==> src/rtl/ret_stack.sv <==
// ---------------------------------------------------------------------------
// ret_stack : hardware return-address stack sitting beside the program counter.
//
// A call (PUSH) captures the return address on ADDR_IN. A return (POP) drives
// the top entry back to the PC as a registered DATA_OUT value plus a
// one-cycle LOAD_OUT strobe. Over/underflow are reported as sticky flags.
//
// Ports:
//   clk       in   1                 system clock, rising edge
//   REST      in   1                 synchronous active-high reset
//   PUSH      in   1                 call request, stores ADDR_IN
//   POP       in   1                 return request, delivers top entry
//   ADDR_IN   in   AW                return address to push
//   DATA_OUT  out  AW                popped address (to PC DATA_IN)
//   LOAD_OUT  out  1                 one-cycle load strobe (to PC LOAD)
//   COUNT     out  $clog2(DEPTH+1)   number of valid entries
//   EMPTY     out  1                 COUNT == 0
//   FULL      out  1                 COUNT == DEPTH
//   OVF       out  1                 sticky overflow flag
//   UNF       out  1                 sticky underflow flag
//
// Build option:
//   RET_STACK_WRAP_EN  defined   : push on full overwrites the oldest entry
//                                  (circular), COUNT stays DEPTH, no OVF.
//                      undefined : push on full is dropped and OVF is set.
// ---------------------------------------------------------------------------
module ret_stack #(
    parameter int DEPTH = 8,
    parameter int AW    = 12
) (
    input  logic                         clk,
    input  logic                         REST,
    input  logic                         PUSH,
    input  logic                         POP,
    input  logic [AW-1:0]                ADDR_IN,
    output logic [AW-1:0]                DATA_OUT,
    output logic                         LOAD_OUT,
    output logic [$clog2(DEPTH+1)-1:0]   COUNT,
    output logic                         EMPTY,
    output logic                         FULL,
    output logic                         OVF,
    output logic                         UNF
);

    localparam int SPW = $clog2(DEPTH);
    localparam int CW  = $clog2(DEPTH+1);

    localparam logic [SPW-1:0] SP_ONE    = SPW'(1);
    localparam logic [CW-1:0]  CNT_ONE   = CW'(1);
    localparam logic [CW-1:0]  CNT_ZERO  = CW'(0);
    localparam logic [CW-1:0]  CNT_DEPTH = CW'(DEPTH);

    // Storage and state
    logic [AW-1:0]  r_mem [DEPTH];
    logic [SPW-1:0] r_sp;
    logic [CW-1:0]  r_count;
    logic [AW-1:0]  r_data;
    logic           r_load;
    logic           r_ovf;
    logic           r_unf;

    // Next-state terms
    logic           w_empty;
    logic           w_full;
    logic [SPW-1:0] w_top_idx;
    logic [AW-1:0]  w_top;
    logic           w_mem_we;
    logic [SPW-1:0] w_mem_idx;
    logic [SPW-1:0] w_sp_nxt;
    logic [CW-1:0]  w_count_nxt;
    logic [AW-1:0]  w_data_nxt;
    logic           w_load_nxt;
    logic           w_ovf_set;
    logic           w_unf_set;

    assign w_empty   = (r_count == CNT_ZERO);
    assign w_full    = (r_count == CNT_DEPTH);
    // sp points at the next free slot; the natural SPW-bit wrap gives modulo DEPTH.
    assign w_top_idx = r_sp - SP_ONE;
    assign w_top     = r_mem[w_top_idx];

    // Decode the request pair into memory write, pointer, count and output updates.
    always_comb begin
        w_mem_we    = 1'b0;
        w_mem_idx   = r_sp;
        w_sp_nxt    = r_sp;
        w_count_nxt = r_count;
        w_data_nxt  = r_data;
        w_load_nxt  = 1'b0;
        w_ovf_set   = 1'b0;
        w_unf_set   = 1'b0;

        case ({PUSH, POP})
            2'b10: begin
                if (!w_full) begin
                    w_mem_we    = 1'b1;
                    w_mem_idx   = r_sp;
                    w_sp_nxt    = r_sp + SP_ONE;
                    w_count_nxt = r_count + CNT_ONE;
                end else begin
`ifdef RET_STACK_WRAP_EN
                    // Circular mode: slot at sp holds the oldest entry when full.
                    w_mem_we    = 1'b1;
                    w_mem_idx   = r_sp;
                    w_sp_nxt    = r_sp + SP_ONE;
`else
                    w_ovf_set   = 1'b1;
`endif
                end
            end
            2'b01: begin
                if (!w_empty) begin
                    w_data_nxt  = w_top;
                    w_load_nxt  = 1'b1;
                    w_sp_nxt    = w_top_idx;
                    w_count_nxt = r_count - CNT_ONE;
                end else begin
                    w_unf_set   = 1'b1;
                end
            end
            2'b11: begin
                if (!w_empty) begin
                    // Tail call: return the old top and replace it in place.
                    w_data_nxt  = w_top;
                    w_load_nxt  = 1'b1;
                    w_mem_we    = 1'b1;
                    w_mem_idx   = w_top_idx;
                end else begin
                    // Nothing to return: the push still happens (DEPTH >= 2,
                    // so an empty stack is never full).
                    w_mem_we    = 1'b1;
                    w_mem_idx   = r_sp;
                    w_sp_nxt    = r_sp + SP_ONE;
                    w_count_nxt = r_count + CNT_ONE;
                    w_unf_set   = 1'b1;
                end
            end
            default: begin
                w_load_nxt  = 1'b0;
            end
        endcase
    end

    // Entry storage; contents are don't-care after reset, reset only blocks writes.
    always_ff @(posedge clk) begin
        if (!REST && w_mem_we) begin
            r_mem[w_mem_idx] <= ADDR_IN;
        end
    end

    // Pointer, count, output and sticky flag registers with synchronous reset.
    always_ff @(posedge clk) begin
        if (REST) begin
            r_sp    <= '0;
            r_count <= '0;
            r_data  <= '0;
            r_load  <= 1'b0;
            r_ovf   <= 1'b0;
            r_unf   <= 1'b0;
        end else begin
            r_sp    <= w_sp_nxt;
            r_count <= w_count_nxt;
            r_data  <= w_data_nxt;
            r_load  <= w_load_nxt;
            r_ovf   <= r_ovf | w_ovf_set;
            r_unf   <= r_unf | w_unf_set;
        end
    end

    assign DATA_OUT = r_data;
    assign LOAD_OUT = r_load;
    assign COUNT    = r_count;
    assign EMPTY    = w_empty;
    assign FULL     = w_full;
    assign OVF      = r_ovf;
    assign UNF      = r_unf;

endmodule

==> config.mk <==
export PLATFORM = ihp-sg13g2
export DESIGN_NAME = ret_stack
export DESIGN_NICKNAME = d
export VERILOG_FILES = /design/src/rtl/ret_stack.sv
export SDC_FILE = /design/constraint.sdc
export NUM_CORES = 1
export LEC_CHECK = 0
export BUFFER_PORTS_ARGS = -buffer_cell sg13g2_buf_4
export CAP_MARGIN = 20
export CORE_MARGIN = 20
export CORE_UTILIZATION = 28
export CTS_CLUSTER_SIZE = 7
export DETAILED_ROUTE_END_ITERATION = 8
export GPL_ROUTABILITY_DRIVEN = 1
export PLACE_DENSITY = 0.41
export SLEW_MARGIN = 10
export SYNTH_ARGS = -nofsm -noshare
export SYNTH_HDL_FRONTEND = slang
export SYNTH_SLANG_ARGS = --single-unit
==> constraint.sdc <==
create_clock -name clk -period 2.25 [get_ports clk]
set_input_delay 0.675 -clock clk [delete_from_list [all_inputs] [get_ports clk]]
set_output_delay 0.675 -clock clk [all_outputs]
set_load 0.01 [all_outputs]
==> metrics.md, run 1 <==
| Metric | Value |
|---|---|
| Yosys top cell area share | a little under three fifths |
| Seq pwr share | 47.4% |
| H-tree Lvls | 5 |
| Worst hold path type | register to register |
| Fillers | about 2200 |
| Design area | roughly 0.013 mm² |
| Reg2Reg Capture Point | r_mem[3][7] |
| Most common cell in the netlist | dfrbpq_1 |
| Clock sink count | around 120 |
| DR vias | 3531 |
| Synth Warn # | 1 |
| Max Cap Viol | 0 |
| Resize count post-CTS | 0 |
| Crit Path Max Fanout | 6 |
| Relative max-transition margin | a little over four fifths |
| Row count | 50 |
| Synth Flop Type | dfrbpq_1 |
| Worst-skew pair later-pin latency | 380 ps |
| Die Width | between 200 and 250 µm |
| Comb pwr share | 20.8% |
| Post-DP HPWL | around 14000 µm |
| GRT Total Usage | under 10% |
| Power Density | 718.1 mW/mm² |
| Final Critical Period | between 1500 and 2000 ps |
| I/O Pins | 37 |
| Leakage Power | 1549 nW |
| Worst r2r src | r_sp[0] |
| Wirelength per Cell | 31.65 µm |
| Initial Util | ~28% |
| HP Start | OVF |
| Synth area leaders | dfrbpq_1, mux2_1, mux4_1, buf_4, o21ai_1 |
| Synth area leader | dfrbpq_1 |
| WHS Path Cells | 2 |
| CTS buffer count | about 50 |
| PortBufs | 36 |
| NetSw | ~1.9 mW |
| Max Fclk | roughly 0.56 GHz |
| FF+latch count, synth | roughly 120 |
| Clock Path Buffers | 3 |
| Max VDD drop | around 0.0047 V |
| Vias in the first global route | about 4000 |
| Tap Count | 0 |
| Layout area overhead | 25.55% |
| Clk_skew | 28.71 ps |
| Iteration-0 DRC Markers | 98 |
| First-pass GRT wire length | roughly 30000 µm |
| CP arrival | ~1100 ps |
| Syn Std Cell Area | around 0.010 mm² |
| Internal Power | approximately 7.4 mW |
| CTS tree | built |
| Post-route ant nets | 0 |
| Share of cells above drive strength 1 | approximately 17% |
| Reg clk slew, reported paths | 20 ps |
| Vias per cell | ~5.7 |
| Worst Path Required | roughly 1600 ps |
| Max-slew violation count | 0 |
| R2R depth | 6 |
| DIE HEIGHT | approximately 230 µm |
| Net Sw Frac | 20.74% |
| Largest net degree at the start of global routing | 17 |
| Sequential share of the synthesized area | 56.17% |
| Die footprint | ~0.054 mm² |
| Diodes inserted | 0 |
| Hold worst-path end | OVF |
| Crit share post-route | around 80% |
| CORE AREA | between 0.03 and 0.04 mm² |
| Syn Inst Count | 408 |
| Post-CTS Setup Bufs | 0 |
| Outcome | finished, violations left |
| Mean Syn Cell Area | ~25 µm² |
| R2R Setup Slk | between 400 and 500 ps |
| Post-place instance area | between 0.01 and 0.015 mm² |
| RSZ-0062 raised after global routing | false |
| Final setup TNS | 0 ps |
| Pins over their fanout limit | 1 |
| Detailed-route DRC error count | 0 |
| Crit. End Element | output pin |
| Clock share of power | 31.8% |
| DRT Pass-1 Iters | 4 |
| Synth top cells by count | dfrbpq_1, mux2_1, o21ai_1 |
| Worst Tran Pin Value | ~390 ps |
| Nets | 623 |
| Final hold vios | 0 |
| Final Wtd Congestion | between 0.4 and 0.5 |
| Gr ovfl total | 0 |
| Detailed Route WL | roughly 19000 µm |
| Type of the worst setup path | register to output pin |
| Crit start category | register |
| Hold_buf cts | 0 |
| Setup violations, final | 0 |
| Synth unique cells | 37 |
| Initial antenna violation count | 0 |
| Failing checks | max-fanout violations |
| Root Buffer | buf_8 |
==> per-layer routing <==
| metal | vias up | wire length, µm | global-route usage, % |
|---|---|---|---|
| Metal2 | 1618 | 10650 | 12.40 |
| Metal1 | 1887 | - | - |
| Metal4 | 0 | 129 | 0.01617 |
| Metal3 | 26 | 8678 | 8.055 |
| Metal5 | - | 0 | 0 |
==> critical path, cell delays in order (launching register included) <==
cell,delay [ps]
dfrbpq_1,200
buf_1,140
nor2b_1,140
and2_1,140
buf_4,100
==> metrics by stage <==
stage               setup slack [ps]  util (%)  power, mW  cells  hold WS [ps]
floorplan                      583.9         -      5.847    525         286.9
detailed placement             307.1     31.39      6.394    556         279.3
global placement               311.6     31.39      6.389    556         277.3
global route                   250.9     35.69      9.742    615         302.6
finish                         473.0     35.69      9.278    615         281.7
CTS                            459.1     35.69      9.404    615         286.0
==> state kept, by name (all words and copies together), names as in the netlist <==
name / flops
COUNT: 4
DATA_OUT: 12
LOAD_OUT: 1
OVF: 1
UNF: 1
r_mem: 96
r_sp: 3
==> placed cells by master (no fill, tap or decap), drive strengths merged <==
| cell type | n |
|---|---|
| a22oi | 2 |
| o21ai | 25 |
| nand2 | 5 |
| inv | 15 |
| or4 | 2 |
| a21oi | 21 |
| mux4 | 23 |
| nor2 | 13 |
| dfrbpq | 118 |
| xor2 | 3 |
| and2 | 4 |
| xnor2 | 2 |
| or2 | 1 |
| nor3 | 6 |
| buf | 120 |
| nand2b | 15 |
| a221oi | 3 |
| nor2b | 6 |
| tiehi | 118 |
| a21o | 2 |
| nand4 | 3 |
| mux2 | 102 |
| nand3 | 3 |
| nor4 | 2 |
| or3 | 1 |
==> worst max path at each step <==
stage	startpoint	endpoint	slack, ps	cells after the start
2_1_floorplan	PUSH	r_mem[6][4]	580	7
3_3_place_gp	PUSH	r_mem[2][11]	310	7
3_5_place_dp	PUSH	r_mem[6][11]	310	7
4_1_cts	COUNT[1]	FULL	460	4
5_1_grt	r_sp[0]	r_mem[3][4]	250	6
6_report	COUNT[1]	FULL	470	4
==> logic make-up after synthesis <==
family,after synthesis,synth area share (%)
AO/OA/AOI/OAI,53,5.095
XOR/XNOR,5,0.7052
buffers and inverters,45,5.871
flip-flops,118,56.17
multiplexers,125,26.55
other,1,0.07052
AND/OR/NAND/NOR,61,5.536
==> area by class of cell <==
type | instances | area, µm² | share of cell area [%]
Clock buffer | 49 | 1504 | 11.64
Clock inverter | 10 | 54.43 | 0.4213
Inverter | 5 | 34.47 | 0.2668
Multi-Input combinational cell | 244 | 3899 | 30.18
Sequential cell | 118 | 5781 | 44.74
Tie cell | 118 | 856.4 | 6.628
Timing Repair Buffer | 71 | 791.1 | 6.123
==> power by group through the flow <==
stage	sequential, mW	combinational [mW]	clock [mW]
after global routing	4.48	2.13	3.13
after global placement	4.43	1.96	0
after floorplan	4.29	1.56	0
final	4.40	1.93	2.95
after CTS	4.42	1.98	3.00
after detailed placement	4.44	1.96	0
Note: power is estimated with default switching activity, not from simulation.
==> run 2, diff against run 1 <==
==> constraint.sdc (replaced) <==
create_clock -name clk -period 1.72 [get_ports clk]
set_input_delay 0.516 -clock clk [delete_from_list [all_inputs] [get_ports clk]]
set_output_delay 0.516 -clock clk [all_outputs]
set_load 0.01 [all_outputs]
==> run 2 against run 1 <==
  * The flow still finishes with violations (max-fanout violations)
  * Global-route usage decreased by 0.11 points
  * Non-clock buffer count increased by 8
  * Worst hold slack improved by 4.5 ps
  * Worst setup slack got worse by 320 ps
  * Flip-flop and latch count unchanged
  * First-iteration DRC count increased by 22%
  * Critical path depth decreased by 1
  * Count of clock-buffer cells in the layout unchanged
  * Sequential power increased by 30%
  * Wire length decreased by 2.2%
  * Clock power increased by 32%
  * Highest routed layer unchanged
==> metrics.md, run 2 (same netlist as run 1, synthesis figures left out) <==
| Metric | Value |
|---|---|
| Place WS | 83.28 ps |
| Initial Util | 28.43% |
| Final Critical Period | approximately 1600 ps |
| DIE HEIGHT | around 230 µm |
| CTS buffer count | a little under 50 |
| Largest register FFs | 96 |
| CP arrival | around 1100 ps |
| Most frequent cells in the layout | dfrbpq_1, tiehi, mux2_1, buf_4, buf_8 |
| Worst Path Required | approximately 1200 ps |
| Share of cells above drive strength 1 | between 10% and 20% |
| Resize count post-CTS | 0 |
| Vias in the first global route | slightly below 4000 |
| Reg clk slew, reported paths | 20 ps |
| Worst-skew pair later-pin latency | around 370 ps |
| Root Buffer | buf_8 |
| Max VDD drop | between 0.006 and 0.007 V |
| Nets | ~630 |
| Relative max-transition margin | 82.25% |
| Die footprint | roughly 0.054 mm² |
| Layout area overhead | 26.59% |
| Crit Path Max Fanout | 6 |
| Die Width | between 200 and 250 µm |
| Detailed-route DRC error count | 0 |
| Diodes inserted | 0 |
| Post-CTS Setup Bufs | 0 |
| Worst-path cell chain | or4_1, inv_4, buf_4 |
| Max Fclk | around 0.64 GHz |
| Final setup margin | roughly 160 ps |
| Crit. End Element | output pin |
| CTS tree | built |
| Area of the multi-input gates | 0.003899 mm² |
| Critical path's top delay family | simple AND/OR/NAND/NOR gates |
| Post-DP HPWL | 13590 µm |
| Setup violations, final | 0 |
| Failing checks | max-fanout violations |
| Power Density | between 900 and 1000 mW/mm² |
| CORE AREA | approximately 0.036 mm² |
| Wirelength per Cell | 30.54 µm |
| Detailed Route WL | 19030 µm |
| GRT Total Usage | under 10% |
| Worst Tran Pin Value | 445.0 ps |
| Max-slew violation count | 0 |
| Max Cap Viol | 0 |
| Type of the worst setup path | register to output pin |
| Iteration-0 DRC Markers | 120 |
| Clk_skew | just over 5 ps |
| DR vias | between 3000 and 4000 |
| Outcome | finished, violations left |
| Pins over their fanout limit | 1 |
| Worst hold path type | register to register |
| Most flops, register | r_mem |
| Dpl cells | about 560 |
| Crit-path slowest cell | or4_1 |
| Vias per cell | roughly 5.7 |
| Worst Path Buf+Inv | 2 |
| Largest net degree at the start of global routing | 17 |
| Fillers | roughly 2200 |
| Gr ovfl total | 0 |
| Final hold vios | 0 |
| Crit start category | register |
| RSZ-0062 raised after global routing | false |
| Post-route ant nets | 0 |
| Final setup TNS | 0 ps |
| Initial antenna violation count | 0 |
| Worst path max stage delay | ~300 ps |
| Crit share post-route | 90.88% |
| Clock sink count | between 100 and 150 |
| Final Wtd Congestion | approximately 0.47 |
| I/O Pins | 37 |
| Clock Path Buffers | 3 |
| Layout Cells excl Fill | around 620 |
| Tap Count | 0 |
| Row count | 50 |
| Hold_buf cts | 0 |
| DRT Pass-1 Iters | 4 |
| PortBufs | 36 |
| Reg area | just under 0.006 mm² |
| Leakage Power | 1539 nW |
| H-tree Lvls | 5 |
| First-pass GRT wire length | 29100 µm |
run 2: changes by cell type in the layout (fill, tap and decap cells not counted):
cell   before  now
buf_8      33   34
buf_4      37   39
buf_1      30   25
buf_2       4   14
run 2: where the power goes:
group | switching [mW] | total [mW] | internal, mW
registers | 0.397 | 5.71 | 5.31
clock network | 1.11 | 3.88 | 2.77
logic | 1.01 | 2.57 | 1.56
run 2: metrics by stage:
step	util (%)	hold WS, ps	power, mW	instance area (µm²)
2_1_floorplan	-	286.9	7.648	11140
3_3_place_gp	31.68	282.6	8.343	11470
3_5_place_dp	31.68	286.8	8.356	11470
4_1_cts	35.99	278.6	12.30	13030
5_1_grt	35.99	278.0	12.72	13030
6_report	35.99	286.2	12.16	13030
run 2: area by class of cell:
type                            instances  area share (%)
Inverter                                5          0.2646
Clock inverter                         10          0.4178
Timing Repair Buffer                   79           6.894
Tie cell                              118           6.574
Clock buffer                           49           11.55
Multi-Input combinational cell        244           29.93
Sequential cell                       118           44.37
run 2: metal layers:
metal	GRT usage (%)	vias up	wire length, µm
Metal3	8.105	16	8700
Metal1	-	1910	-
Metal5	0	-	0
Metal2	11.84	1596	10230
Metal4	0	0	97
run 2: worst paths after layout:
kind	slack (ps)	end	from	cells past startpoint
setup / recovery	160	EMPTY	COUNT[3]	3
hold / removal	290	OVF	OVF	2
setup reg to reg	220	r_mem[4][4]	COUNT[3]	7
hold reg to reg	290	OVF	OVF	2
run 2: worst reg2reg max path, stage by stage (launching register included):
cell and delay (ps):
dfrbpq_1 220, or4_1 300, inv_4 60, a21oi_1 60
mux2_2 200, nor3_2 130, buf_1 210, mux2_1 200
==> run 3, diff against run 2 <==
--- a/config.mk
+++ b/config.mk
@@ -9,9 +9,11 @@
 export CAP_MARGIN = 20
 export CORE_MARGIN = 20
 export CORE_UTILIZATION = 28
+export CTS_BUF_LIST = sg13g2_buf_2 sg13g2_buf_4 sg13g2_buf_8
 export CTS_CLUSTER_SIZE = 7
 export DETAILED_ROUTE_END_ITERATION = 8
 export GPL_ROUTABILITY_DRIVEN = 1
+export GPL_TIMING_DRIVEN = 0
 export PLACE_DENSITY = 0.41
 export SLEW_MARGIN = 10
 export SYNTH_ARGS = -nofsm -noshare
==> run 3 against run 2 <==
  * The flow still finishes with violations (max-fanout violations)
  * Via count up 3.5%
  * Final area up 0.24%
  * Count of clock-buffer cells in the layout unchanged
  * Power down 4.3%
  * Highest routed layer unchanged
  * Combinational power up 11%
  * Register-to-register slack worse by 100 ps
  * Largest power group unchanged
  * Sequential share of layout area down 0.091 points
  * Clock skew down 0.60 ps
  * Global-route usage up 0.54 points
==> metrics.md, run 3 (same netlist as run 1, synthesis figures left out) <==
| Metric | Value |
|---|---|
| Critical path's top delay family | buffers and inverters |
| NetSw | 2.516 mW |
| Reg clk slew, reported paths | around 30 ps |
| Iteration-0 DRC Markers | between 100 and 150 |
| Post-DP HPWL | between 15000 and 20000 µm |
| DRT Metal2 WL | 11340 µm |
| Power Density | approximately 900 mW/mm² |
| Area of the multi-input gates | 0.003903 mm² |
| Pins over their fanout limit | 1 |
| Wirelength per Cell | between 30 and 40 µm |
| Worst-skew pair later-pin latency | 300 ps |
| CP arrival | 1790 ps |
| Detailed Route WL | ~21000 µm |
| Gr ovfl total | 0 |
| Final hold vios | 0 |
| Final setup TNS | 0 ps |
| Max VDD drop | between 0.009 and 0.01 V |
| Diodes inserted | 0 |
| Fillers | around 2300 |
| Final setup margin | 115.7 ps |
| Leakage Power | 1530 nW |
| Internal Power | 9.126 mW |
| Worst Path Required | 1900 ps |
| Layout area overhead | 26.89% |
| Max Cap Viol | 0 |
| Net Sw Frac | a little over a fifth |
| Detailed-route DRC error count | 0 |
| First-pass GRT wire length | between 30000 and 40000 µm |
| CTS buffer count | 49 |
| Crit-path slowest cell | a221oi_1 |
| Levels on crit path | 9 |
| Nets | ~650 |
| CORE AREA | about 0.036 mm² |
| CTS tree | built |
| Clock share of power | roughly a quarter |
| Largest net degree at the start of global routing | 17 |
| Seq pwr share | approximately half |
| Initial Util | between 20% and 30% |
| Metal4 WL | approximately 150 µm |
| Most flops, register | r_mem |
| Row count | 50 |
| Max Fclk | roughly 0.62 GHz |
| Worst Path Buf+Inv | 4 |
| Clk_skew | between 4 and 5 ps |
| Layout Cells excl Fill | between 600 and 700 |
| Most frequent cells in the layout | tiehi, dfrbpq_1, mux2_1, buf_8, buf_4 |
| DR vias | ~3600 |
| DR WL Metal3 | 9811 µm |
| Vias per cell | roughly 5.6 |
| DRT Pass-1 Iters | 4 |
| Clock Path Buffers | 3 |
| Worst path max stage delay | roughly 230 ps |
| Crit Path Max Fanout | 8 |
| Dpl cells | 570 |
| Final Critical Period | between 1500 and 2000 ps |
| R2R depth | 9 |
| Crit. End Element | register |
| Setup violations, final | 0 |
| Share of cells above drive strength 1 | between 20% and 30% |
| Final Wtd Congestion | 0.4650 |
| RSZ-0062 raised after global routing | false |
| Reg area | between 0.005 and 0.006 mm² |
| Tap Count | 0 |
| Outcome | finished, violations left |
| WHS Path Cells | 2 |
| H-tree Lvls | 5 |
| DIE HEIGHT | between 200 and 250 µm |
| Comb pwr share | between 20% and 30% |
| Clock sink count | approximately 120 |
| Commonest non-fill, non-tap cell in the layout | tiehi |
| Worst Tran Pin Value | 426.1 ps |
| Most used cell, CP | buf_8 |
| Max-slew violation count | 0 |
| Post-route ant nets | 0 |
| Initial antenna violation count | 0 |
| Worst hold path type | register to register |
| Crit share post-route | 93.27% |
| PortBufs | 22 |
| GRT Total Usage | 5.426% |
| Relative max-transition margin | 83.01% |
| Vias in the first global route | slightly above 4000 |
| Die Width | ~230 µm |
| I/O Pins | 37 |
| Place WS | -379.1 ps |
| Die footprint | 0.05369 mm² |
| Root Buffer | buf_8 |
| Largest register FFs | 96 |
| Type of the worst setup path | register to register |
| Crit start category | register |
| Failing checks | max-fanout violations |
| Worst-path cell chain | buf_8, buf_4, or3_1, a221oi_1, and2_1, o21ai_1, buf_8, buf_2, mux2_1 |
-- run 3: final timing paths --
kind	slack [ps]	endpoint	from
worst max-delay path	120	r_mem[5][8]	COUNT[2]
worst max register to register	120	r_mem[5][8]	COUNT[2]
worst min register to register	290	OVF	OVF
worst min-delay path	290	OVF	OVF
-- run 3: metal layers --
metal   global-route usage, %  vias up  share of wire (%)
Metal1                      -     1948                  -
Metal2                  13.05     1669                 53
Metal3                  9.069       27                 46
Metal4                      0        0               0.71
Metal5                      0        -                  0
-- run 3: metrics by stage --
| step | area, µm² | hold WS [ps] | power [mW] | util [%] |
|---|---|---|---|---|
| 6_report | 13060 | 286.3 | 11.64 | 36.08 |
| 5_1_grt | 13060 | 309.5 | 12.22 | 36.08 |
| 4_1_cts | 12990 | 289.4 | 11.74 | 35.90 |
| 3_5_place_dp | 11630 | 282.9 | 8.539 | 32.12 |
| 3_3_place_gp | 11460 | 278.3 | 8.425 | 31.66 |
| 2_1_floorplan | 11140 | 286.9 | 7.648 | - |
-- run 3: power by group through the flow --
stage	Combinational (mW)	Clock (mW)	Sequential [mW]
after detailed placement	2.80	0	5.74
after global placement	2.71	0	5.72
after CTS	2.88	3.14	5.72
final	2.86	3.09	5.70
after floorplan	2.04	0	5.61
after global routing	3.12	3.31	5.80
-- run 3: final cells by class --
| type | instances | share of cell area, % |
|---|---|---|
| Sequential cell | 118 | 44.28 |
| Multi-Input combinational cell | 244 | 29.89 |
| Clock buffer | 49 | 8.851 |
| Tie cell | 118 | 6.558 |
| Timing Repair Buffer | 61 | 5.377 |
| Buffer | 40 | 4.363 |
| Clock inverter | 10 | 0.4168 |
| Inverter | 5 | 0.2640 |
-- run 3: worst min-delay path, cell delays in order (launching register included) --
cell,delay [ps]
dfrbpq_1,180
a21oi_1,40
nor2_1,30
-- run 3: what timing repair did --
item                                    CTS  global route
pin swaps                                 8             3
endpoints found under the setup margin   73            73
setup buffers                            11             5
hold buffers                              0             0
gates resized for setup                  20             7
